===== config.mk =====
export PLATFORM = ihp-sg13g2
export DESIGN_NAME = regfile_writeback_queue
export DESIGN_NICKNAME = d
export VERILOG_FILES = /design/src/rtl/regfile_writeback_queue_pkg.sv /design/src/rtl/regfile_writeback_queue_bypass.sv /design/src/rtl/regfile_writeback_queue.sv
export SDC_FILE = /design/constraint.sdc
export NUM_CORES = 1
export LEC_CHECK = 0
export BUFFER_PORTS_ARGS = -buffer_cell sg13g2_buf_4
export CORE_MARGIN = 22
export CORE_UTILIZATION = 60
export CTS_BUF_LIST = sg13g2_buf_4 sg13g2_buf_8 sg13g2_buf_16
export CTS_CLUSTER_DIAMETER = 30
export CTS_CLUSTER_SIZE = 4
export DETAILED_ROUTE_END_ITERATION = 8
export PLACE_DENSITY_LB_ADDON = 0.25
export SYNTH_ARGS = -nofsm -noshare
export SYNTH_HDL_FRONTEND = slang
export SYNTH_SLANG_ARGS = --single-unit

===== constraint.sdc =====
create_clock -name clock -period 5.7 [get_ports clock]
set_input_delay 1.14 -clock clock [delete_from_list [all_inputs] [get_ports clock]]
set_output_delay 1.14 -clock clock [all_outputs]
set_load 0.05 [all_outputs]

===== src/rtl/regfile_writeback_queue_pkg.sv =====
// regfile_writeback_queue_pkg: shared widths and queue entry type for the register bank write-back queue
package regfile_writeback_queue_pkg;
    localparam int AW = 5;
    localparam int DW = 64;
    localparam int NUM_REGS = 32;
    typedef struct packed {
        logic [AW-1:0] addr;
        logic [DW-1:0] data;
    } wb_entry_t;
endpackage


===== src/rtl/regfile_writeback_queue_bypass.sv =====
// wbq_bypass_match: age-ordered compare over queued entries, youngest matching entry wins
module wbq_bypass_match
    import regfile_writeback_queue_pkg::*;
#(
    parameter int DEPTH = 4
) (
    input  wb_entry_t [DEPTH-1:0] ent,
    input  logic      [DEPTH-1:0] vld,
    input  logic      [AW-1:0]    addr,
    output logic                  hit,
    output logic      [DW-1:0]    data
);
    always_comb begin
        hit = 1'b0;
        data = '0;
        for (int i = 0; i < DEPTH; i++) begin
            if (vld[i] && ent[i].addr == addr) begin
                hit = 1'b1;
                data = ent[i].data;
            end
        end
    end
endmodule


===== src/rtl/regfile_writeback_queue.sv =====
// regfile_writeback_queue: arbitrates ALU/load results into an in-order FIFO that retires to the register bank
module regfile_writeback_queue
    import regfile_writeback_queue_pkg::*;
#(
    parameter int DEPTH = 4
) (
    input  logic                      clock,
    input  logic                      reset,
    input  logic                      alu_valid,
    output logic                      alu_ready,
    input  logic [AW-1:0]             alu_addr,
    input  logic [DW-1:0]             alu_data,
    input  logic                      mem_valid,
    output logic                      mem_ready,
    input  logic [AW-1:0]             mem_addr,
    input  logic [DW-1:0]             mem_data,
    output logic                      rf_write,
    output logic [AW-1:0]             rf_addr,
    output logic [DW-1:0]             rf_data,
    input  logic [AW-1:0]             byp_addr_1,
    output logic                      byp_hit_1,
    output logic [DW-1:0]             byp_data_1,
    input  logic [AW-1:0]             byp_addr_2,
    output logic                      byp_hit_2,
    output logic [DW-1:0]             byp_data_2,
    output logic [$clog2(DEPTH):0]    pending
);
    localparam int PW = $clog2(DEPTH);
    localparam int CW = PW + 1;
    wb_entry_t [DEPTH-1:0] mem_q, mem_d, ord;
    logic [DEPTH-1:0] vld;
    logic [PW-1:0] head_q, head_d, tail_q, tail_d;
    logic [CW-1:0] count_q, count_d;
    logic [AW-1:0] rf_addr_q, rf_addr_d;
    logic [DW-1:0] rf_data_q, rf_data_d;
    logic full, push, pop;
    wb_entry_t in_e, nxt;
    // rf_* registers preload the entry that will sit at head after this edge, so retire costs no extra cycle
    always_comb begin
        full = count_q == CW'(DEPTH);
        mem_ready = ~full;
        alu_ready = ~full & ~mem_valid;
        push = (mem_valid | alu_valid) & ~full;
        pop = count_q != '0;
        in_e = mem_valid ? {mem_addr, mem_data} : {alu_addr, alu_data};
        mem_d = mem_q;
        if (push) mem_d[tail_q] = in_e;
        head_d = head_q + PW'(pop);
        tail_d = tail_q + PW'(push);
        count_d = count_q + CW'(push) - CW'(pop);
        nxt = mem_d[head_d];
        rf_addr_d = count_d != '0 ? nxt.addr : rf_addr_q;
        rf_data_d = count_d != '0 ? nxt.data : rf_data_q;
        for (int i = 0; i < DEPTH; i++) begin
            ord[i] = mem_q[head_q + PW'(i)];
            vld[i] = CW'(i) < count_q;
        end
        rf_write = pop & ~reset;
        rf_addr = rf_addr_q;
        rf_data = rf_data_q;
        pending = count_q;
    end
    always_ff @(posedge clock) begin
        if (reset) begin
            head_q <= '0;
            tail_q <= '0;
            count_q <= '0;
            rf_addr_q <= '0;
            rf_data_q <= '0;
        end else begin
            head_q <= head_d;
            tail_q <= tail_d;
            count_q <= count_d;
            rf_addr_q <= rf_addr_d;
            rf_data_q <= rf_data_d;
            mem_q <= mem_d;
        end
    end
    wbq_bypass_match #(.DEPTH(DEPTH)) u_byp_1 (
        .ent(ord), .vld(vld), .addr(byp_addr_1), .hit(byp_hit_1), .data(byp_data_1)
    );
    wbq_bypass_match #(.DEPTH(DEPTH)) u_byp_2 (
        .ent(ord), .vld(vld), .addr(byp_addr_2), .hit(byp_hit_2), .data(byp_data_2)
    );
endmodule

## After elaboration in Yosys (flattened, before gate mapping)

Cells that the tools add are included.
Widths: inputs -> output; s select.

- Input bits: 152
- Flip-flop bits (word level): 352
- Logic and storage cells: 89
- Output and inout bits: 205

- Eq/ne operators: 9
- Order comparisons: 11
- Reduce and logical (&&, ||, !) cells: 11
- Multiplexer cells: 31
- Bitwise logic cells: 7
- $add $sub $neg: 7

Operators with widths:

| cell | number |
|---|---|
| $bmux 69 s2 | 5 |
| $mux 64 | 8 |
| $mux 69 | 7 |
| $bwmux 276 | 1 |
| $mux 276 | 1 |
| $demux 69 s2 | 1 |
| $eq 5x5->1 | 8 |
| $lt 2x3->1 const B | 6 |
| $logic_and 1x1->1 | 9 |
| $mux 1 | 8 |
| $lt 1x3->1 const A | 2 |
| $lt 2x3->1 const A | 2 |
| $reduce_bool 3->1 | 2 |
| $add 2x1->2 | 2 |
| $add 2x2->2 const B | 2 |
| $add 3x1->3 | 1 |
| $and 1x1->1 | 3 |
| $eq 3x3->1 const B | 1 |
| $not 1->1 | 3 |
| $sub 3x1->3 | 1 |
| $add 2x1->2 const B | 1 |
| $ge 2x1->1 const B | 1 |
| $or 1x1->1 | 1 |

## Longest topological paths before layout

Gate-level depths: netlist of the first run.

- Word-level depth: 8
- Depth in mapped cells: 12
- Depth with buffers taken out: 6

## Hierarchy

A second synthesis of the first run with hierarchy kept.

- Cell total of the unflattened synthesis: 3896
- Area, all modules: 56654.6 um2

By module, submodules not included:

| module | cells an instance | area an instance (um2) | times used |
|---|---|---|---|
| regfile_writeback_queue | 2906 | 45136.8 | 1 |
| wbq_bypass_match | 495 | 5758.9 | 2 |

## Least setup slack after synthesis of the first run

OpenSTA, ideal clock, no wires.

- Kind: input to output
- Start: in byp_addr_2[3]
- End: out byp_data_2[62]
- Stages on the path: 9
- Data arrival time: 2571 ps
- Path slack: 1989 ps
- Path buffers: 4
- Cell sequence: buf_1 > xor2_1 > nor4_2 > buf_8 > nand3_1 > buf_2 > buf_8 > mux2_1 > a221oi_1

- Longest elaborated chain between the ends: 6

RTL lines:

| element | line | RTL |
|---|---|---|
| start: declaration | regfile_writeback_queue.sv:23 | `input logic [AW-1:0] byp_addr_2,` |
| $eq 5x5->1 | regfile_writeback_queue_bypass.sv:17 | `if (vld[i] && ent[i].addr == addr) begin` |
| $logic_and 1x1->1 | regfile_writeback_queue_bypass.sv:17 |  |
| $mux 64 (3 in series) | regfile_writeback_queue_bypass.sv:17 |  |
| $mux 64 * | regfile_writeback_queue_bypass.sv:17 |  |
| end: declaration | regfile_writeback_queue.sv:25 | `output logic [DW-1:0] byp_data_2,` |

Mark *: on every way between the ends. The rest lies on a longest branch, timed or not.

## Final worst setup path of the first run

- Start: reg head_q[0]
- End: out byp_data_2[33]

- Longest elaborated chain between the ends: 8

RTL lines:

| element | line | RTL |
|---|---|---|
| start: declaration | regfile_writeback_queue.sv:32 | `logic [PW-1:0] head_q, head_d, tail_q, tail_d;` |
| start signal: assignment | regfile_writeback_queue.sv:65 | `head_q <= '0;` |
| start signal: assignment | regfile_writeback_queue.sv:71 | `head_q <= head_d;` |
| $add 2x1->2 or $bmux 69 s2 (tied branches) | regfile_writeback_queue.sv:55 | `ord[i] = mem_q[head_q + PW'(i)];` |
| $bmux 69 s2 or $mux 69 (tied branches) | regfile_writeback_queue.sv:55 |  |
| $mux 69 (not written as such) or $eq 5x5->1 (tied branches) | regfile_writeback_queue.sv:55, regfile_writeback_queue_bypass.sv:17 |  |
| $eq 5x5->1 or $logic_and 1x1->1 (tied branches) | regfile_writeback_queue_bypass.sv:17 |  |
| $logic_and 1x1->1 or $mux 64 (tied branches) | regfile_writeback_queue_bypass.sv:17 |  |
| $mux 64 (2 in series) | regfile_writeback_queue_bypass.sv:17 |  |
| $mux 64 * | regfile_writeback_queue_bypass.sv:17 |  |

Mark *: on every way between the ends. The rest lies on a longest branch, timed or not. The select of a mux whose other input is x is not followed.

==> out/metrics.yaml, run 1 <==
cells_and_area:
  final_util_pct: 73.9
  final_area_sq_um: 73700
  diodes: 0
  synthToLayoutAreaGrowth_pct: 21.5
  layout-drive-gt1-share_pct: 9.65
  final_nets: 5610
clock_tree:
  clkLatencyLatePin_ns: 0.35
  postCtsHoldBufs: 0
  cts_tree: "built"
  clock_path_buffers: 3
  root_buffer: "buf_16"
  ctsResizeCount: 0
  cts_sinks: 352
  postCtsSetupRepairBufs: 0
  htree_levels: 4
  cts.clk_slew.worst_paths_ns: 0.02
  cts_buffers: 128
power_and_ir_drop:
  powerDensity_nw_per_um2: 166
  p_leak_nw: 2150
  ir_drop_v: 0.00692
placement:
  placed_cell_area_sq_um: 67500
  port_buffers: 356
  gp_congestion: 0.600
  hpwl_mm: 129
logic_synthesis:
  synth_area_sq_um: 60700
  synth.distinct_cells: 36
  ys_ff_latch: 352
  synth_cells: 4542
  syn_area_per_cell_sq_um: 13.4
  yosys_warnings: 1
  yosysSeqAreaShare_pct: 28.4
routing:
  first_pass_iters: 5
  routed_wirelength_mm: 161
  antenna_left: 0
  wire_per_inst_um: 29.1
  drtIter0Drc: 3178
  avgViaCountPerCell: 6.54
  post-route-drc-count: 0
  vias: 36092
sta:
  fmax_mhz: 212
  fin_crit_ns: 4.71
  tns_ns: 0
  slew_headroom_pct: 73.5
  skew_ns: 0.0108
  slew_violations: 0
  hold_viol_final: 0
  fin_crit_sh_pct: 82.6
  worst_pin_slew_ns: 0.665
  finalSetupViolations: 0
  rsz0062_at_grt: "no"
  drv_fanout: 1
  fin_hold_ws_ns: 0.282
critical_path:
  worstSetupPathType: "reg -> out"
  path_max_fanout: 8
  r2r_start: "head_q[1]$_SDFF_PP0_"
  endpoint_kind: "output port"
  critical_path.startpoint: "head_q[0]$_SDFF_PP0_"
  cp.required_ns: 4.56
  cp.arrival_ns: 3.57
  crit_path_start_kind: "flip-flop"
hold_path:
  min_from: "rf_data[22]$_SDFFE_PP0P_"
  min_path_type: "reg -> reg"
floorplan:
  die_h_um: 362
  taps: 0
  dieArea_sq_um: 131000
  die_w_um: 362
  row_count: 83
  core_sq_um: 99700
  start_util_pct: 60.8
  pin_count: 357
global_routing:
  antenna_found_initial: 0
  grt_pass1_wl_mm: 242
  grt_overflow_total: 0
  grt_pass1_vias: 34536
  grt_max_degree: 17
  grtUsageTotal_pct: 15.5
status:
  outcome: "complete, but fails checks"
  violations: "max-fanout violations"
job:
  cap_violations: 0
## report_power, final
group | internal, mW | switching, mW
Combinational | 1.24 | 1.84
Sequential | 4.18 | 0.480
Clock | 3.31 | 1.19
## through the flow
stage          power (mW)  worst slack [ns]  instances
6_report             12.2             0.992       5521
5_1_grt              12.7             0.804       5521
4_1_cts              12.2              1.00       5521
3_5_place_dp         7.64              1.30       5328
3_3_place_gp         7.54              1.38       5328
2_1_floorplan        6.74              1.99       4893
## Yosys cell counts (all sizes together)
cell type    n  share of area, %
a22oi        4             0.072
nor4       127               2.4
o21ai      410               6.1
inv         80              0.72
or4         10              0.24
and3       287               6.0
nand3      140               2.1
nand2      583               7.0
nor2       191               2.3
tiehi        1             0.012
or3         54               1.1
a221oi     130               3.1
mux2       331               9.9
a21o        70               1.5
nor2b        4             0.060
buf        602               9.7
nor3       370               5.5
xor2        29              0.69
nand3b       3             0.063
nand4        1             0.018
mux4        21               1.3
and4        50               1.2
dfrbpq     352                28
and2        76               1.1
nand2b     124               1.9
a21oi      414               6.2
xnor2       14              0.33
or2         64              0.96
## state kept, by name (all words and copies together) (netlist names)
signal and count:
pending 3, tail_q 2, head_q 2, mem_q 276
rf_addr 5, rf_data 64
## cells by family (layout without fill, tap and decap cells)
logic type             count (synthesis)  count (layout)  share of synthesized area, %
multiplexers                         352             352                          11.2
AO/OA/AOI/OAI                       1028            1028                          17.0
flip-flops                           352             352                          28.4
other                                  1             352                        0.0120
XOR/XNOR                              43              43                          1.03
buffers and inverters                682            1310                          10.4
AND/OR/NAND/NOR                     2084            2084                          31.9
## routing by layer
metal   global-route usage (%)  routed length (um)  up-vias
Metal1                       -                   -    17928
Metal2                    34.8               71900    16351
Metal3                    27.2               78000     1731
Metal4                   0.445                9840       82
Metal5                   0.200                1020        -
## worst paths after layout
path                                                 end  slack [ns]  cells past startpoint
worst max-delay path                      byp_data_2[33]        0.99                     12
worst min register to register  rf_data[22]$_SDFFE_PP0P_        0.28                      2
worst min-delay path            rf_data[22]$_SDFFE_PP0P_        0.28                      2
worst max register to register  rf_data[48]$_SDFFE_PP0P_        2.66                     12
## cell usage in the layout (no fill, tap or decap)
cell type	n
buf_1	678
nand2_1	583
a21oi_1	414
o21ai_1	410
nor3_1	370
buf_4	356
dfrbpq_1	352
tiehi	352
mux2_1	331
and3_1	279
nor2_1	188
nand3_1	140
a221oi_1	130
buf_16	129
nand2b_1	124
nor4_1	122
inv_1	115
and2_1	76
a21o_1	70
or2_1	64
or3_1	54
and4_1	50
xor2_1	29
inv_2	29
mux4_1	21
xnor2_1	14
or4_1	10
and3_2	8
nor4_2	5
a22oi_1	4
nor2b_1	4
nor2_2	3
nand3b_1	3
buf_2	3
nand4_1	1
## area by class of cell
class	instances	area, sq um
multi-input combinational	3507	37100
fill	4650	26000
sequential	352	17200
timing repair buffer	1037	10100
clock buffer	129	5850
tie	352	2550
inverter	80	437
clock inverter	64	399
## critical path, stage by stage, from the launching register on
cell	delay, ns
dfrbpq_1	0.24
buf_1	0.22
buf_1	0.30
mux4_1	0.32
xor2_1	0.12
nor4_2	0.35
nand3_1	0.54
buf_1	0.30
buf_1	0.20
buf_1	0.18
a221oi_1	0.21
o21ai_1	0.12
buf_4	0.12
(Power assumes the default switching activity.)
==> run 2, diff against run 1 <==
- CORE_UTILIZATION: 60 -> 56
- clock period: 5.7 -> 3.85 ns (I/O delays scaled with it)
==> run 2 against run 1 <==
  * The flow still finishes with violations (max-fanout violations)
  * Flip-flop and latch count unchanged
  * Register-to-register slack worse by 1.9 ns
  * Sequential power rose by 48%
  * Via count is 3.5% higher
  * Clock power increased by 98%
  * Cell count increased by 1.8%
  * Clock-buffer cell count rose by 50
  * Combinational power increased by 50%
  * Non-clock buffer count grew 55
  * Critical path depth is 2 lower
==> out/metrics.yaml, run 2 (synthesis gave the netlist of run 1 again) <==
sta:
  drv_fanout: 1
  worst_pin_slew_ns: 0.804
  fin_crit_sh_pct: 94.3
  slew_violations: 0
  skew_ns: 0.0126
  hold_viol_final: 0
  slew_headroom_pct: 68.0
  finalSetupViolations: 0
  fmax_mhz: 275
  tns_ns: 0
  fin_crit_ns: 3.63
routing:
  wire_per_inst_um: 30.4
  antenna_left: 0
  routed_wirelength_mm: 171
  vias: 37366
  drtIter0Drc: 3078
  post-route-drc-count: 0
  first_pass_iters: 5
  avgViaCountPerCell: 6.65
floorplan:
  core_sq_um: 107000
  pin_count: 357
  row_count: 86
  start_util_pct: 56.8
  die_w_um: 373
  die_h_um: 373
  taps: 0
  dieArea_sq_um: 139000
status:
  outcome: "complete, but fails checks"
  violations: "max-fanout violations"
critical_path:
  slowest_delay_ns: 0.31
  cp.arrival_ns: 2.86
  cp.required_ns: 3.08
  endpoint_kind: "output port"
  cp_common_cell: "buf_1"
  worstSetupPathType: "reg -> out"
  path_cells: "buf_1 -> mux4_1 -> xor2_1 -> nor4_2 -> and2_1 -> buf_1 -> buf_1 -> a221oi_1 -> o21ai_1 -> buf_4"
  crit_path_start_kind: "flip-flop"
  r2r_start: "head_q[1]$_SDFF_PP0_"
  slowest_stage: "mux4_1"
  critical_path.startpoint: "head_q[1]$_SDFF_PP0_"
  path_max_fanout: 8
placement:
  gp_congestion: 0.577
  hpwl_mm: 135
  port_buffers: 356
clock_tree:
  cts.clk_slew.worst_paths_ns: 0.02
  htree_levels: 5
  cts_buffers: 169
  cts_sinks: 352
  cts_tree: "built"
  clkLatencyLatePin_ns: 0.40
  clock_path_buffers: 4
  root_buffer: "buf_16"
cells_and_area:
  top_register: "mem_q"
  final_util_pct: 71.6
  diodes: 0
  layout_common_cells: "buf_1 (670), nand2_1 (583), a21oi_1 (414)"
  final_common_cell: "buf_1"
  final_nets: 5706
  largest_register_ffs: 276
  nFillCells: 5129
  layout-drive-gt1-share_pct: 11.4
  synthToLayoutAreaGrowth_pct: 26.1
power_and_ir_drop:
  p_leak_nw: 2470
  ir_drop_v: 0.00652
  powerDensity_nw_per_um2: 267
  power_mw: 20.4
job:
  cap_violations: 0
global_routing:
  grt_most_used_layer: "Metal2"
  grt_max_degree: 17
  grt_pass1_vias: 35152
  grt_pass1_wl_mm: 254
  metal3_usage_pct: 24.4
  antenna_found_initial: 0
  grt_overflow_total: 0
  grtUsagemetal4_pct: 0.984
  use_metal2_pct: 38.0
  grtUsageTotal_pct: 15.5
hold_path:
  min_path_type: "reg -> reg"
  min_from: "rf_data[15]$_SDFFE_PP0P_"
==> run 2: cell count changes in the layout (fill, tap and decap cells not counted), sizes merged <==
cell	change
buf	+105
inv	-5
==> run 2: final timing paths <==
kind / endpoint / slack (ns) / cells past startpoint
max: byp_data_2[27] / 0.22 / 10
min: rf_data[15]$_SDFFE_PP0P_ / 0.28 / 2
max reg2reg: rf_data[45]$_SDFFE_PP0P_ / 0.73 / 15
min reg2reg: rf_data[15]$_SDFFE_PP0P_ / 0.28 / 2
==> run 2: repair_timing <==
action / 4_1_cts / 5_1_grt
pin swaps: 2 / 2
hold endpoints to repair: 0 / 0
setup buffers: 2 / 4
hold buffers: 0 / 0
endpoints found under the setup margin: 10 / 90
resized for setup: 0 / 14
==> run 2: layout make-up <==
class                   count  area, sq um  area share [%]
flip-flops and latches    352        17200            22.5
clock inverters            59          363           0.474
inverters                  80          437           0.572
multi-input cells        3507        37100            48.5
tie cells                 352         2550            3.34
clock buffers             179         8080            10.6
repair buffers           1092        10700            14.0
==> run 2: layer usage <==
metal	wire length (um)	share of wire, %
Metal5	491	0.29
Metal4	13600	8.0
Metal3	74600	44
Metal2	82000	48
==> run 2: per-stage QoR <==
stage	cells	hold slack [ns]	instance area, sq um	worst slack [ns]
2_1_floorplan	4893	0.282	63200	0.879
3_3_place_gp	5377	0.276	68000	0.447
3_5_place_dp	5377	0.279	68000	0.393
4_1_cts	5617	0.285	76400	0.0166
5_1_grt	5621	0.293	76500	-0.0127
6_report	5621	0.280	76500	0.219
==> run 2: critical path: cells and delay by family, from the launching register on <==
family / cells / cell delay (ns)
mux: 1 / 0.31
flops: 1 / 0.27
buf+inv: 4 / 0.92
simple gates: 2 / 0.53
xor+xnor: 1 / 0.12
compound gates: 2 / 0.32
==> run 2: report_power, final <==
part           switching [mW]  total, mW  internal (mW)
Sequential              0.697       6.88           6.19
Combinational            2.77       4.65           1.88
Clock                    2.15       8.91           6.75
==> run 3, diff against run 2 <==
- BUFFER_PORTS_ARGS: -buffer_cell sg13g2_buf_4 -> default
- CORE_UTILIZATION: 56 -> 60
- DONT_BUFFER_PORTS: default -> 1
==> run 3 against run 2 <==
  * The flow still finishes with violations (max-fanout violations)
  * Worst hold slack improved by 0.027 ns
  * Sequential share of layout area up 1.0 points
  * Maximum frequency is 1.3% lower
  * Highest routed layer unchanged
==> out/metrics.yaml, run 3 (synthesis gave the netlist of run 1 again) <==
routing:
  wire_per_inst_um: 30.8
  post-route-drc-count: 0
  vias: 36226
  drtIter0Drc: 2941
  antenna_left: 0
  avgViaCountPerCell: 6.77
  first_pass_iters: 6
  routed_wirelength_mm: 165
floorplan:
  die_h_um: 362
  die_w_um: 362
  taps: 0
  start_util_pct: 60.8
  core_sq_um: 99700
  dieArea_sq_um: 131000
  pin_count: 357
  row_count: 83
global_routing:
  metal3_usage_pct: 27.6
  grt_pass1_wl_mm: 246
  antenna_found_initial: 0
  grt_most_used_layer: "Metal2"
  grtUsageTotal_pct: 15.8
  grtUsagemetal4_pct: 0.668
  grt_overflow_total: 0
  grt_max_degree: 148
  use_metal2_pct: 35.6
  grt_pass1_vias: 34142
sta:
  rsz0062_at_grt: "yes"
  finalSetupViolations: 0
  fin_crit_sh_pct: 95.5
  drv_fanout: 1
  slew_violations: 0
  skew_ns: 0.0134
  fin_crit_ns: 3.68
  hold_viol_final: 0
  worst_pin_slew_ns: 0.844
  fmax_mhz: 272
  slew_headroom_pct: 66.3
clock_tree:
  cts_buffers: 163
  htree_levels: 5
  root_buffer: "buf_16"
  cts_sinks: 352
  clkLatencyLatePin_ns: 0.39
  postCtsHoldBufs: 0
  cts.clk_slew.worst_paths_ns: 0.02
  cts_tree: "built"
  clock_path_buffers: 4
status:
  violations: "max-fanout violations"
  outcome: "complete, but fails checks"
critical_path:
  cp.required_ns: 3.08
  cp.arrival_ns: 2.91
  endpoint_kind: "output port"
  path_max_fanout: 8
  crit_path_start_kind: "flip-flop"
  worstSetupPathType: "reg -> out"
job:
  cap_violations: 0
cells_and_area:
  layout_common_cells: "buf_1 (634), nand2_1 (581), a21oi_1 (414)"
  largest_register_ffs: 276
  diodes: 0
  layout-drive-gt1-share_pct: 7.90
  top_register: "mem_q"
  synthToLayoutAreaGrowth_pct: 20.5
  final_nets: 5447
  final_common_cell: "buf_1"
  final_util_pct: 73.3
hold_path:
  min_path_type: "reg -> reg"
power_and_ir_drop:
  ir_drop_v: 0.00805
  p_leak_nw: 2200
  power_mw: 20.2
  powerDensity_nw_per_um2: 276
placement:
  hpwl_mm: 128
  gp_congestion: 0.602
  port_buffers: 0
-- run 3: cell count changes in the layout (fill, tap and decap cells not counted), sizes merged --
cell,before,now
buf,1271,1016
inv,139,126
-- run 3: area by class of cell --
cell class                      count  area [sq um]
Inverter                           80           437
Multi-Input combinational cell   3507         37100
Sequential cell                   352         17200
Timing Repair Buffer              839          7440
Fill cell                        4595         26600
Clock buffer                      177          8030
Tie cell                          352          2550
Clock inverter                     46           285
-- run 3: stage by stage --
step                worst slack [ns]  TNS, ns  std cells  hold WS, ns  area (sq um)
finish                         0.172        0       5353        0.307         73100
global route                 -0.0143  -0.0143       5353        0.324         73100
CTS                           0.0193        0       5352        0.308         73100
detailed placement             0.381        0       5129        0.301         64700
global placement               0.455        0       5129        0.292         64700
floorplan                      0.879        0       4893        0.282         63200
-- run 3: worst max-delay path, stage by stage (launching register included) --
cell and delay (ns):
dfrbpq_1 0.25, buf_1 0.29, mux4_1 0.33, xor2_1 0.12, nor4_2 0.16, nand3_1 0.17, buf_1 0.23, buf_1 0.25
buf_1 0.20, a221oi_1 0.21, o21ai_1 0.16, buf_4 0.15
-- run 3: power by group --
group | switching (mW) | internal (mW)
registers | 0.931 | 6.19
logic | 2.52 | 1.70
clock network | 2.11 | 6.70
-- run 3: path summary, 6_finish.rpt --
check	cells past startpoint	to	start	slack [ns]
worst max-delay path	11	byp_data_2[33]	head_q[0]$_SDFF_PP0_	0.17
worst min-delay path	2	mem_q[116]$_DFFE_PN_	mem_q[116]$_DFFE_PN_	0.31
worst max register to register	14	rf_data[55]$_SDFFE_PP0P_	head_q[1]$_SDFF_PP0_	0.83
worst min register to register	2	mem_q[116]$_DFFE_PN_	mem_q[116]$_DFFE_PN_	0.31
-- run 3: metal layers --
layer | share of wire, % | wire length, um
Metal4 | 6.7 | 11000
Metal2 | 45 | 73600
Metal3 | 48 | 79300
Metal5 | 0.61 | 1000
-- run 3: what timing repair did --
item	CTS	global route
pin swaps	0	1
endpoints found under the setup margin	19	105
resized for setup	3	9
setup buffers	0	1
